File: config.mk
export PLATFORM = ihp-sg13g2
export DESIGN_NAME = stopwatch_counter
export DESIGN_NICKNAME = d
export VERILOG_FILES = /design/src/rtl/stopwatch_pkg.sv /design/src/rtl/bcd_mod60_counter.sv /design/src/rtl/stopwatch_counter.sv
export SDC_FILE = /design/constraint.sdc
export NUM_CORES = 1
export LEC_CHECK = 0
export ABC_AREA = 1
export BUFFER_PORTS_ARGS = -buffer_cell sg13g2_buf_2
export CAP_MARGIN = 20
export CORE_MARGIN = 22
export CORE_UTILIZATION = 48
export DETAILED_ROUTE_END_ITERATION = 10
export PLACE_DENSITY_LB_ADDON = 0.05
export SETUP_SLACK_MARGIN = 0.15
export SKIP_CTS_REPAIR_TIMING = 1
export SLEW_MARGIN = 20
export SYNTH_ARGS = -nofsm -noshare
export SYNTH_HDL_FRONTEND = slang
export SYNTH_SLANG_ARGS = --single-unit
File: constraint.sdc
create_clock -name FasterClock -period 0.9 [get_ports FasterClock]
set_input_delay 0.18 -clock FasterClock [delete_from_list [all_inputs] [get_ports FasterClock]]
set_output_delay 0.18 -clock FasterClock [all_outputs]
set_load 0.005 [all_outputs]
File: src/rtl/stopwatch_pkg.sv
// Shared types and constants for the stopwatch timekeeping core.
//   state_e : top-level operating mode (RUN, HALT, ADJ)
//   bcd_t   : one BCD digit
//   ONES_MAX / TENS_MAX : digit limits giving the 00..59 range of a field
package stopwatch_pkg;

  typedef enum logic [1:0] {
    RUN  = 2'd0,
    HALT = 2'd1,
    ADJ  = 2'd2
  } state_e;

  typedef logic [3:0] bcd_t;

  localparam bcd_t ONES_MAX = 4'd9;
  localparam bcd_t TENS_MAX = 4'd5;

endpackage : stopwatch_pkg

File: src/rtl/bcd_mod60_counter.sv
// Two-digit BCD counter over 00..59, used once for seconds and once for minutes.
// Ports:
//   FasterClock, ResetN : clock and async active-low reset
//   Inc      : advance by one this cycle (59 wraps to 00)
//   Clear    : synchronous clear to 00, wins over Inc
//   Tens     : tens digit, 0..5
//   Ones     : ones digit, 0..9
//   CarryOut : combinational, high when Inc is asserted while at 59
module bcd_mod60_counter
  import stopwatch_pkg::*;
(
  input  logic FasterClock,
  input  logic ResetN,
  input  logic Inc,
  input  logic Clear,
  output bcd_t Tens,
  output bcd_t Ones,
  output logic CarryOut
);

  bcd_t tens_q, tens_d;
  bcd_t ones_q, ones_d;
  logic at_max;

  assign at_max   = (tens_q == TENS_MAX) && (ones_q == ONES_MAX);
  assign CarryOut = Inc && at_max;

  // NOTE: every always_comb output gets a hold default first so no path
  // leaves it unassigned; otherwise synthesis infers a latch.
  always_comb begin
    tens_d = tens_q;
    ones_d = ones_q;
    if (Clear) begin
      tens_d = '0;
      ones_d = '0;
    end else if (Inc) begin
      if (ones_q == ONES_MAX) begin
        ones_d = '0;
        tens_d = (tens_q == TENS_MAX) ? bcd_t'(0) : bcd_t'(tens_q + 4'd1);
      end else begin
        ones_d = ones_q + 4'd1;
      end
    end
  end

  // NOTE: state flops use non-blocking assignments so every register samples
  // pre-edge values regardless of block evaluation order.
  always_ff @(posedge FasterClock or negedge ResetN) begin
    if (!ResetN) begin
      tens_q <= '0;
      ones_q <= '0;
    end else begin
      tens_q <= tens_d;
      ones_q <= ones_d;
    end
  end

  assign Tens = tens_q;
  assign Ones = ones_q;

endmodule : bcd_mod60_counter

File: src/rtl/stopwatch_counter.sv
// Stopwatch timekeeping core: mm:ss BCD counter with pause toggle and
// per-field adjust mode. Sits behind the button debouncer and feeds the
// seven-segment driver.
// Ports:
//   FasterClock, ResetN : system clock, async active-low reset
//   OneHzEn   : 1 Hz single-cycle pulse, counts in RUN
//   TwoHzEn   : 2 Hz single-cycle pulse, adjust increment and blink in ADJ
//   PauseIn   : debounced pause level; each rising edge toggles Paused
//   AdjustIn  : debounced adjust switch, 1 = adjust mode
//   SelectIn  : field to adjust, 0 = minutes, 1 = seconds
//   MinTens, MinOnes, SecTens, SecOnes : BCD display digits
//   Paused      : pause flag
//   AdjustBlink : blink phase for the field under adjustment
module stopwatch_counter
  import stopwatch_pkg::*;
(
  input  logic FasterClock,
  input  logic ResetN,
  input  logic OneHzEn,
  input  logic TwoHzEn,
  input  logic PauseIn,
  input  logic AdjustIn,
  input  logic SelectIn,
  output bcd_t MinTens,
  output bcd_t MinOnes,
  output bcd_t SecTens,
  output bcd_t SecOnes,
  output logic Paused,
  output logic AdjustBlink
);

  state_e state_q, state_d;
  logic   pause_prev_q, pause_prev_d;
  logic   paused_q, paused_d;
  logic   blink_q, blink_d;
  logic   pause_edge;
  logic   sec_inc, sec_carry, min_inc;

  assign pause_edge = PauseIn && !pause_prev_q;

  // Digit action follows the registered state, so a pulse arriving together
  // with a mode change is handled by the mode being left.
  assign sec_inc = ((state_q == RUN) && OneHzEn) ||
                   ((state_q == ADJ) && TwoHzEn && SelectIn);
  // sec_carry can also fire in ADJ at 59 seconds; only RUN chains it on.
  assign min_inc = ((state_q == RUN) && sec_carry) ||
                   ((state_q == ADJ) && TwoHzEn && !SelectIn);

  bcd_mod60_counter u_sec (
    .FasterClock (FasterClock),
    .ResetN      (ResetN),
    .Inc         (sec_inc),
    .Clear       (1'b0),
    .Tens        (SecTens),
    .Ones        (SecOnes),
    .CarryOut    (sec_carry)
  );

  bcd_mod60_counter u_min (
    .FasterClock (FasterClock),
    .ResetN      (ResetN),
    .Inc         (min_inc),
    .Clear       (1'b0),
    .Tens        (MinTens),
    .Ones        (MinOnes),
    .CarryOut    ()
  );

  always_comb begin
    pause_prev_d = PauseIn;
    paused_d     = paused_q ^ pause_edge;
    state_d      = state_q;
    blink_d      = 1'b0;
    unique case (state_q)
      RUN: begin
        if (AdjustIn)        state_d = ADJ;
        else if (pause_edge) state_d = HALT;
      end
      HALT: begin
        if (AdjustIn)        state_d = ADJ;
        else if (pause_edge) state_d = RUN;
      end
      ADJ: begin
        // Leaving ADJ lands on the mode matching the updated pause flag.
        if (!AdjustIn) state_d = paused_d ? HALT : RUN;
        else           blink_d = blink_q ^ TwoHzEn;
      end
      default: state_d = RUN;
    endcase
  end

  // NOTE: ResetN is asynchronous, so reset values appear immediately rather
  // than waiting for the next clock edge.
  always_ff @(posedge FasterClock or negedge ResetN) begin
    if (!ResetN) begin
      state_q      <= RUN;
      pause_prev_q <= 1'b0;
      paused_q     <= 1'b0;
      blink_q      <= 1'b0;
    end else begin
      state_q      <= state_d;
      pause_prev_q <= pause_prev_d;
      paused_q     <= paused_d;
      blink_q      <= blink_d;
    end
  end

  assign Paused      = paused_q;
  assign AdjustBlink = blink_q;

endmodule : stopwatch_counter

; After elaboration in Yosys (flattened, before gate mapping)
; Cells that the tools add are included.
[word_totals]
elab_cells = 52
ff_bits = 21
output_inout_bits = 18
inputBits = 7
[classes]
n_bitwise = 2
mux = 13
reduce_logical = 16
n_addsub = 4
eq_ne = 9
[ops]
columns = op, n
row1 = adder 4 x 1 -> 4 bit (second input constant), 4
row2 = two-way mux 4 bit, 4
row3 = two-way mux 2 bit, 5
row4 = == test 4 x 3 -> 1 bit (second input constant), 2
row5 = == test 4 bit (second input constant), 2
row6 = logical AND 1 bit, 8
row7 = inequality test 3 bit (second input constant), 2
row8 = one-hot mux 2 bit (3 select lines), 1
row9 = AND reduction 2 bit, 2
row10 = two-way mux 1 bit, 3
row11 = AND reduction 3 bit, 1
row12 = == test 2 x 1 -> 1 bit (second input constant), 1
row13 = == test 2 bit (second input constant), 1
row14 = logical NOT 1 bit, 2
row15 = logical NOT 2 bit, 1
row16 = logical OR 1 bit, 2
row17 = inequality test 2 bit (second input constant), 1
row18 = bitwise XOR 1 bit, 2

; Logic depth before layout (Yosys ltp)
; Gate-level depths: netlist of run 1.
[logic_depth]
depth_word = 8
ltp_mapped = 9

; Cells and area by module
; From an unflattened synthesis of run 1, not the netlist that was laid out.
[hier_totals]
hier_cells = 158
hier_area_um2 = 2244.4
[modules_own_cells]
columns = mod, seq_area_each_um2, area_each_um2, n_inst, cells_per_inst
row1 = bcd_mod60_counter, 391.9, 869.1, 2, 62
row2 = stopwatch_counter, 244.9, 506.2, 1, 34

; Worst setup path before layout of run 1
; OpenSTA, ideal clock, no wires.
[synth_path]
path_type = register -> register
startpoint = reg state_q[1]
endpoint = reg u_min.tens_q[1] (netlist: u_min.Tens[1])
path_stages_with_launch = 10
arrival_time_ns = 0.825
t_required_ns = 0.782
path_buffers = 1
slack_ns = -0.043
setup_ns = 0.118
synth_period_minus_slack_ns = 0.943
cell_sequence = dfrbpq_1 -> inv_4 -> nor2_2 -> nand3_1 -> nand2_2 -> nand3_1 -> nand2_2 -> buf_8 -> nand3_1 -> nand2_1
[synth_between]
elab_chain_cells = 8
elab_cells_between_ends = 11
classes_between = 1 x eq/ne / 10 x reduce/logical
[synth_rtl]
columns = item, line
row1 = from (decl), stopwatch_counter.sv:32  ; state_e state_q, state_d;
row2 = from (signal assigned), stopwatch_counter.sv:101  ; state_q <= state_d;
row3 = == test 2 bit, "stopwatch_counter.sv:44, stopwatch_counter.sv:47"
row4 = logical AND 1 bit, "stopwatch_counter.sv:44, stopwatch_counter.sv:47"
row5 = logical AND 1 bit, stopwatch_counter.sv:44  ; ((state_q == ADJ) && TwoHzEn && SelectIn);
row6 = logical OR 1 bit, stopwatch_counter.sv:43  ; assign sec_inc = ((state_q == RUN) && OneHzEn) ||
row7 = logical AND 1 bit, bcd_mod60_counter.sv:26  ; assign CarryOut = Inc && at_max;
row8 = logical AND 1 bit, stopwatch_counter.sv:46  ; assign min_inc = ((state_q == RUN) && sec_carry) ||
row9 = logical OR 1 bit *, stopwatch_counter.sv:46
row10 = AND reduction 2 bit (no source line) *, n/a
row11 = to (signal assigned), bcd_mod60_counter.sv:53  ; tens_q <= tens_d;
row12 = to (decl), bcd_mod60_counter.sv:21  ; bcd_t tens_q, tens_d;
; Every way passes the cells marked *; elsewhere a longest branch is shown, timed or not.
; A chain may end at the register's enable or synchronous reset.

; Final worst setup path of run 1
[layout_path]
startpoint = reg state_q[1]
endpoint = reg u_min.tens_q[2] (netlist: u_min.Tens[2])
; Same word-level chain as after synthesis.

==> results of run 1 <==
## synth_stat cells (2+ instances only)
master / instances
dfrbpq_1: 21
nand2_1: 20
nor2_1: 15
inv_1: 14
nand3_1: 8
o21ai_1: 8
xnor2_1: 6
a21oi_1: 5
xor2_1: 5
a22oi_1: 3
nand2_2: 3
nand2b_1: 3
nand4_1: 2
## worst max-delay path by stage
stage                    end       start
3_5_place_dp   u_min.Tens[2]  state_q[1]
6_report       u_min.Tens[2]  state_q[1]
2_1_floorplan  u_min.Tens[1]  state_q[1]
4_1_cts        u_min.Tens[2]  state_q[1]
5_1_grt        u_min.Ones[1]  state_q[1]
3_3_place_gp   u_min.Tens[1]  state_q[1]
## metal layers
metal / vias up / routed length [um] / GRT usage (%)
Metal5: - / 0 / 0
Metal2: 395 / 2140 / 12.3
Metal4: 0 / 113 / 0.132
Metal1: 542 / - / -
Metal3: 26 / 1530 / 6.95
## state kept, by name, indices dropped and copies added, names as in the netlist
signal	cells
AdjustBlink	1
Paused	1
pause_prev_q	1
state_q	2
u_min.Ones	4
u_min.Tens	4
u_sec.Ones	4
u_sec.Tens	4
## metrics by stage
stage               setup TNS (ns)  instances  total power [mW]  worst slack [ns]
finish                      -0.684        191              3.49            -0.109
global route                 -2.10        191              3.70            -0.238
CTS                         -0.566        182              3.08            -0.117
detailed placement          -0.345        174              2.76           -0.0902
global placement            -0.132        174              2.73           -0.0305
floorplan                   -0.166        120              2.28           -0.0273
## power by group
group	total [mW]	switching (mW)	internal [mW]
Combinational	1.33	0.548	0.784
Sequential	1.83	0.158	1.67
Clock	0.331	0.210	0.121
Total	3.49	0.915	2.58
## logic make-up after synthesis
| kind of cell | synth area share (%) |
|---|---|
| compound gates | 7.85 |
| xor+xnor | 8.33 |
| simple gates | 24.4 |
| flops | 53.6 |
| buf+inv | 5.77 |
## layout make-up
class / instances / area share [%]
Sequential cell: 21 / 38.4
Inverter: 15 / 3.26
Multi-Input combinational cell: 83 / 30.1
Timing Repair Buffer: 64 / 26.0
Clock buffer: 5 / 1.66
Clock inverter: 3 / 0.599
==> flow_metrics.py, run 1 <==
metrics = {
    "run_status": {
        "status": "finished, violations left",
        "violations": "setup timing",
    },
    "route": {
        "drt-total-wl_um": 3790,
        "drt-initial-drc-count": 41,
        "wire_per_inst_um": 19.8,
        "vias": 963,
        "drt_first_pass_iters": 4,
        "ant_nets": 0,
        "drc_errors": 0,
        "viasPerCell": 5.04,
    },
    "global_route": {
        "grt_pass1_vias": 964,
        "grt_overflow_total": 0,
        "antenna_found_initial": 0,
        "grt_pass1_wl_um": 5620,
        "grt_max_degree": 9,
        "track_usage_pct": 4.65,
    },
    "worst_setup_path": {
        "worstPathRequired_ns": 0.99,
        "cp_max_fo": 4,
        "crit_path_max_incr_delay_ns": 0.22,
        "cp_slowest_cell": "dfrbpq_2",
        "worst-path-buf-inv": 2,
        "critPathKind": "reg2reg",
        "cp_num_cells": 9,
        "path_cells": "inv_4 > nor2_2 > nand3_1 > nand2_2 > nand3_1 > nand2_2 > buf_8 > nand3_1 > nand2_1",
        "crit_family": "simple AND/OR/NAND/NOR gates",
        "reg2reg_depth": 9,
        "regToRegSetupSlack_ns": -0.11,
        "crit_top_cell": "nand3_1",
        "start_kind": "register",
        "r2r_end": "u_min.Tens[2]",
        "r2r_start": "state_q[1]",
        "critPathCaptureType": "register",
        "cp.arrival_ns": 1.09,
    },
    "logic_synthesis": {
        "syn_avg_cell_area_sq_um": 16.0,
        "synthTopCellsByArea": "dfrbpq_1 (54%), nand2_1 (7.6%), nor2_1 (5.7%), xnor2_1 (4.5%), inv_1 (4.0%)",
        "syn_area_sq_um": 1920,
        "synth_cells": 120,
        "synth_flop_cell": "dfrbpq_1",
        "yosysTopAreaCell": "dfrbpq_1",
        "ys_warn_count": 1,
        "synthDistinctLibCells": 20,
        "ys_seq_area_share_pct": 53.6,
        "netlist.area_leader.share_pct": 53.6,
        "ys_ff_latch": 21,
        "synth_fp_nets": 127,
    },
    "sta": {
        "relSlewSlack_pct": 95.1,
        "fmax_ghz": 0.992,
        "drv_slew": 0,
        "setup_viol": 11,
        "tightest_slew_ns": 0.122,
        "fin_crit_sh_pct": 112,
        "hold_ws_ns": 0.0722,
        "worst_slack_ns": -0.109,
        "drv_fanout": 0,
        "fin_crit_ns": 1.01,
        "clock_skew_ns": 0.00544,
        "rsz0062_at_grt": "yes",
        "final_hold_viol_count": 0,
    },
    "finish": {
        "multiInputGateArea_sq_um": 820,
        "final_area_sq_um": 2730,
        "final_common_cell": "buf_2",
        "final_cell_mix": "buf_2 (32), buf_1 (25), nand2_1 (17), inv_1 (16), buf_8 (12)",
        "nNetsFinal": 197,
        "areaGrowthSynthToFinish_pct": 42.2,
        "n_fill_cell": 179,
        "final_util_pct": 71.7,
        "n_antenna_cell": 0,
        "drive_gt1_share_pct": 37.2,
        "register_area_sq_um": 1050,
    },
    "min_path": {
        "hp-class": "in2reg",
        "min_delay_path_depth": 1,
        "min_to": "pause_prev_q",
        "hold_path_startpoint": "PauseIn",
    },
    "floorplan": {
        "taps": 0,
        "die_area_sq_um": 11500,
        "start_util_pct": 50.4,
        "num_io_pins": 25,
        "std_cell_rows": 16,
        "die_h_um": 107,
        "die_width_um": 107,
        "core_sq_um": 3800,
    },
    "placement": {
        "globalplace.congestion": 0.491,
        "placed_area_sq_um": 2360,
        "port_buffers": 24,
        "dp_hpwl_um": 2820,
    },
    "clock_network": {
        "clk_path_buf_depth": 2,
        "numCtsBuffers": 5,
        "cts_sinks": 21,
        "clk_pin_slew_worst_paths_ns": 0.07,
        "cts-root-buf": "buf_2",
        "htreeDepth": 2,
        "cts_tree": "built",
        "clock_latency_ns": 0.20,
    },
    "pwr": {
        "leakagePower_nw": 88.9,
        "max-vdd-ir-drop_v": 0.0123,
        "power.density_nw_per_um2": 1280,
    },
    "job": {
        "cap_violations": 0,
    },
}
(Power assumes the default switching activity.)
==> inputs of run 2 (changes only) <==
--- a/config.mk
+++ b/config.mk
@@ -5,11 +5,12 @@
 export SDC_FILE = /design/constraint.sdc
 export NUM_CORES = 1
 export LEC_CHECK = 0
-export ABC_AREA = 1
+export ABC_AREA = 0
 export BUFFER_PORTS_ARGS = -buffer_cell sg13g2_buf_2
 export CAP_MARGIN = 20
 export CORE_MARGIN = 22
-export CORE_UTILIZATION = 48
+export CORE_UTILIZATION = 51
+export CTS_BUF_LIST = sg13g2_buf_2 sg13g2_buf_4 sg13g2_buf_8
 export DETAILED_ROUTE_END_ITERATION = 10
 export PLACE_DENSITY_LB_ADDON = 0.05
 export SETUP_SLACK_MARGIN = 0.15
==> flow_metrics.py, run 2 <==
metrics = {
    "worst_setup_path": {
        "cp_max_fo": 6,
        "r2r_end": "u_sec.Tens[3]",
        "path_cells": "buf_8 > nand3_1 > a21oi_2 > and2_2 > nand4_1 > xnor2_1",
        "regToRegSetupSlack_ns": -0.21,
        "crit_path_max_incr_delay_ns": 0.21,
        "start_kind": "register",
        "worst-path-buf-inv": 1,
        "r2r_start": "state_q[1]",
        "cp_slowest_cell": "dfrbpq_2",
        "worstPathRequired_ns": 0.98,
        "critPathCaptureType": "register",
        "reg2reg_depth": 6,
        "crit_family": "simple AND/OR/NAND/NOR gates",
        "critPathKind": "reg2reg",
        "worst_setup_path_startpoint": "state_q[1]",
        "cp.arrival_ns": 1.19,
    },
    "run_status": {
        "status": "finished, violations left",
        "violations": "setup timing",
    },
    "min_path": {
        "hp-class": "in2reg",
        "min_to": "pause_prev_q",
        "hold_path_startpoint": "PauseIn",
        "min_delay_path_depth": 1,
    },
    "finish": {
        "final_common_cell": "buf_1",
        "areaGrowthSynthToFinish_pct": 46.9,
        "n_fill_cell": 167,
        "n_antenna_cell": 0,
        "nNetsFinal": 215,
        "register_area_sq_um": 1050,
        "instances_no_fill": 209,
        "drive_gt1_share_pct": 32.5,
        "multiInputGateArea_sq_um": 1000,
        "final_cell_mix": "buf_1 (36), buf_2 (30), buf_8 (15), inv_1 (12), dfrbpq_2 (11)",
    },
    "global_route": {
        "use_metal3_pct": 7.80,
        "grt_overflow_total": 0,
        "top_usage_layer": "Metal2",
        "track_usage_pct": 5.52,
        "grt_max_degree": 9,
        "grt_pass1_wl_um": 6800,
        "use_metal4_pct": 0,
        "grt_pass1_vias": 1138,
        "metal2_usage_pct": 15.3,
        "antenna_found_initial": 0,
    },
    "sta": {
        "drv_fanout": 0,
        "relSlewSlack_pct": 93.0,
        "drv_slew": 0,
        "hold_ws_ns": 0.0707,
        "worst_slack_ns": -0.209,
        "final_hold_viol_count": 0,
        "rsz0062_at_grt": "yes",
        "fin_crit_ns": 1.11,
        "clock_skew_ns": 0.00622,
        "fin_crit_sh_pct": 123,
        "fmax_ghz": 0.902,
        "tightest_slew_ns": 0.175,
        "setup_viol": 16,
    },
    "logic_synthesis": {
        "ys_ff_latch": 21,
        "synth_fp_nets": 132,
        "synth_flop_cell": "dfrbpq_1",
        "synthDistinctLibCells": 24,
        "synthTopCellsByArea": "dfrbpq_1 (50%), xnor2_1 (5.7%), and3_1 (3.7%), nand3_1 (3.5%), nor2b_1 (3.5%)",
        "yosysTopAreaCell": "dfrbpq_1",
        "synthTopCellsByCount": "dfrbpq_1 (21), inv_1 (9)",
        "syn_avg_cell_area_sq_um": 16.4,
        "ys_warn_count": 1,
        "netlist.area_leader.share_pct": 50.1,
        "ys_seq_area_share_pct": 50.1,
        "synth.most_common_cell": "dfrbpq_1",
        "synth_cells": 125,
        "syn_area_sq_um": 2050,
    },
    "placement": {
        "pre_cts_ws_ns": -0.201,
        "globalplace.congestion": 0.490,
        "dp_hpwl_um": 3320,
        "port_buffers": 24,
        "dp.cells": 192,
    },
    "floorplan": {
        "num_io_pins": 25,
        "die_area_sq_um": 11500,
        "die_h_um": 107,
        "taps": 0,
        "core_sq_um": 3830,
        "die_width_um": 107,
        "start_util_pct": 53.6,
        "std_cell_rows": 16,
    },
    "route": {
        "wire_per_inst_um": 21.4,
        "drc_errors": 0,
        "drt-total-wl_um": 4460,
        "viasPerCell": 5.40,
        "drt_first_pass_iters": 4,
        "vias": 1129,
        "ant_nets": 0,
        "drt-initial-drc-count": 81,
    },
    "clock_network": {
        "cts-root-buf": "buf_2",
        "clk_path_buf_depth": 2,
        "htreeDepth": 2,
        "numCtsBuffers": 5,
        "cts_tree": "built",
        "clock_latency_ns": 0.20,
        "cts_sinks": 21,
        "clk_pin_slew_worst_paths_ns": 0.07,
    },
    "job": {
        "cap_violations": 0,
    },
    "pwr": {
        "leakagePower_nw": 75.8,
        "power.density_nw_per_um2": 1350,
        "p_total_mw": 4.06,
        "max-vdd-ir-drop_v": 0.0146,
    },
}
run 2: changes by cell type after synthesis, moves of 3 or more:
cell / change
nor3_1: +4
and2_1: +7
nor2b_1: +8
and3_1: +6
nand2b_1: +4
nand2_1: -14
inv_1: -5
nor2_1: -7
xor2_1: -3
nand2_2: -3
run 2: report_power, final:
group          switching, mW  total [mW]  internal [mW]
sequential             0.179        1.93           1.75
clock                  0.205       0.326          0.121
combinational          0.760        1.81           1.05
run 2: per-layer routing:
metal	wire, um	vias to the layer above
Metal5	0	-
Metal4	89	0
Metal3	1700	21
Metal2	2680	493
Metal1	-	615
run 2: how the worst max path moves through the flow:
| stage | end | cells after the start |
|---|---|---|
| floorplan | u_min.Tens[1] | 6 |
| global placement | u_sec.Tens[3] | 6 |
| detailed placement | u_sec.Tens[3] | 6 |
| CTS | u_sec.Tens[3] | 6 |
| global route | u_sec.Tens[3] | 6 |
| finish | u_sec.Tens[3] | 6 |
run 2: final cells by class:
cell class	count	share of cell area, %
clock buffer	5	1.50
clock inverter	3	0.541
inverter	9	1.62
multi-input combinational	94	33.2
sequential	21	34.8
timing repair buffer	77	28.4
run 2: cell families after synthesis:
kind of cell,Yosys count,synth area share (%)
mux,2,1.77
buf+inv,10,2.83
compound gates,18,8.56
simple gates,64,29.7
xor+xnor,10,7.07
flops,21,50.1
run 2: metrics by stage:
stage | utilization [%] | area [sq um] | setup TNS [ns]
6_report | 78.7 | 3020 | -2.10
5_1_grt | 78.7 | 3020 | -3.52
4_1_cts | 69.9 | 2680 | -2.07
3_5_place_dp | 68.3 | 2620 | -1.59
3_3_place_gp | 68.3 | 2620 | -1.10
2_1_floorplan | - | 2080 | -0.449
==> inputs of run 3 (changes only) <==
--- a/config.mk
+++ b/config.mk
@@ -5,13 +5,13 @@
 export SDC_FILE = /design/constraint.sdc
 export NUM_CORES = 1
 export LEC_CHECK = 0
-export ABC_AREA = 0
+export ABC_AREA = 1
 export BUFFER_PORTS_ARGS = -buffer_cell sg13g2_buf_2
 export CAP_MARGIN = 20
-export CORE_MARGIN = 22
-export CORE_UTILIZATION = 51
+export CORE_AREA = 22 22 85 88
 export CTS_BUF_LIST = sg13g2_buf_2 sg13g2_buf_4 sg13g2_buf_8
 export DETAILED_ROUTE_END_ITERATION = 10
+export DIE_AREA = 0 0 107 110
 export PLACE_DENSITY_LB_ADDON = 0.05
 export SETUP_SLACK_MARGIN = 0.15
 export SKIP_CTS_REPAIR_TIMING = 1
==> flow_metrics.py, run 3 (synthesis results as in run 1) <==
metrics = {
    "clock_network": {
        "cts-root-buf": "buf_2",
        "cts_tree": "built",
        "clk_pin_slew_worst_paths_ns": 0.07,
        "clock_latency_ns": 0.21,
        "numCtsBuffers": 5,
        "clk_path_buf_depth": 2,
        "cts_sinks": 21,
        "htreeDepth": 2,
    },
    "run_status": {
        "status": "finished, violations left",
        "violations": "setup timing",
    },
    "worst_setup_path": {
        "critPathCaptureType": "register",
        "worstPathRequired_ns": 0.99,
        "start_kind": "register",
        "crit_top_cell": "nand3_1",
        "critPathKind": "reg2reg",
        "cp_slowest_cell": "dfrbpq_2",
        "cp.arrival_ns": 1.09,
        "crit_path_max_incr_delay_ns": 0.23,
        "path_cells": "inv_4 > nor2_2 > nand3_1 > nand2_2 > nand3_1 > nand2_2 > buf_8 > nand3_1 > nand2_1",
        "cp_max_fo": 4,
    },
    "sta": {
        "fin_crit_ns": 1.00,
        "rsz0062_at_grt": "yes",
        "tightest_slew_ns": 0.128,
        "fin_tns_setup_ns": -0.803,
        "worst_slack_ns": -0.101,
        "fmax_ghz": 0.999,
        "relSlewSlack_pct": 94.9,
        "clock_skew_ns": 0.00706,
        "fin_crit_sh_pct": 111,
        "final_hold_viol_count": 0,
        "hold_ws_ns": 0.0662,
        "drv_slew": 0,
        "setup_viol": 10,
        "drv_fanout": 0,
    },
    "pwr": {
        "power.density_nw_per_um2": 1270,
        "max-vdd-ir-drop_v": 0.00748,
        "p_total_mw": 3.36,
        "leakagePower_nw": 105,
    },
    "global_route": {
        "grt_pass1_wl_um": 5850,
        "antenna_found_initial": 0,
        "track_usage_pct": 4.57,
        "grt_pass1_vias": 1018,
        "grt_overflow_total": 0,
        "grt_max_degree": 9,
    },
    "route": {
        "ant_nets": 0,
        "drt-total-wl_um": 3560,
        "vias": 969,
        "drt-initial-drc-count": 58,
        "wire_per_inst_um": 18.8,
        "wl_metal4_um": 8,
        "drc_errors": 0,
        "drt_first_pass_iters": 4,
        "dr_wl_metal3_um": 1470,
        "metal2_length_um": 2080,
        "viasPerCell": 5.13,
    },
    "finish": {
        "n_fill_cell": 209,
        "final_util_pct": 65.4,
        "drive_gt1_share_pct": 36.5,
        "n_antenna_cell": 0,
        "final_common_cell": "buf_2",
        "areaGrowthSynthToFinish_pct": 37.8,
        "final_cell_mix": "buf_2 (34), buf_1 (25), inv_1 (16), nand2_1 (16), dfrbpq_1 (12)",
        "multiInputGateArea_sq_um": 824,
        "nNetsFinal": 195,
        "instances_no_fill": 189,
        "final_area_sq_um": 2640,
        "register_area_sq_um": 1050,
    },
    "floorplan": {
        "taps": 0,
        "die_h_um": 110,
        "start_util_pct": 47.5,
        "num_io_pins": 25,
        "die_width_um": 107,
        "core_sq_um": 4040,
        "std_cell_rows": 17,
        "die_area_sq_um": 11800,
    },
    "placement": {
        "pre_cts_ws_ns": -0.0473,
        "placed_area_sq_um": 2380,
        "dp.cells": 176,
        "globalplace.congestion": 0.484,
        "port_buffers": 24,
        "dp_hpwl_um": 2700,
    },
    "min_path": {
        "hp-class": "in2reg",
    },
    "job": {
        "cap_violations": 0,
    },
}
run 3: final cells by class:
cell class	count	share of cell area, %
inverter	15	3.36
clock inverter	3	0.618
multi-input combinational	83	31.2
clock buffer	5	1.72
sequential	21	39.5
timing repair buffer	62	23.6
run 3: metal layers:
| metal | part of all wire, % | global-route usage [%] |
|---|---|---|
| Metal2 | 59 | 12.1 |
| Metal3 | 41 | 6.78 |
| Metal4 | 0.22 | 0 |
| Metal5 | 0 | 0 |
run 3: worst paths after layout:
path,from,end,slack (ns),cells past startpoint
hold / removal,PauseIn,pause_prev_q,0.07,1
hold reg to reg,u_min.Tens[2],u_min.Tens[2],0.32,2
setup reg to reg,state_q[1],u_min.Tens[1],-0.10,9
max in group asynchronous,ResetN,u_sec.Ones[0],0.48,2
min in group asynchronous,ResetN,u_sec.Tens[2],0.21,1
setup / recovery,state_q[1],u_min.Tens[1],-0.10,9
run 3: power by group:
part	internal (mW)	switching (mW)
combinational	0.687	0.551
clock	0.121	0.214
sequential	1.67	0.124
run 3: worst max-delay path: cells and delay by family, from the launching register on:
kind	cells	cell delay, ns
buffers and inverters	2	0.12
flip-flops	1	0.23
AND/OR/NAND/NOR	7	0.53
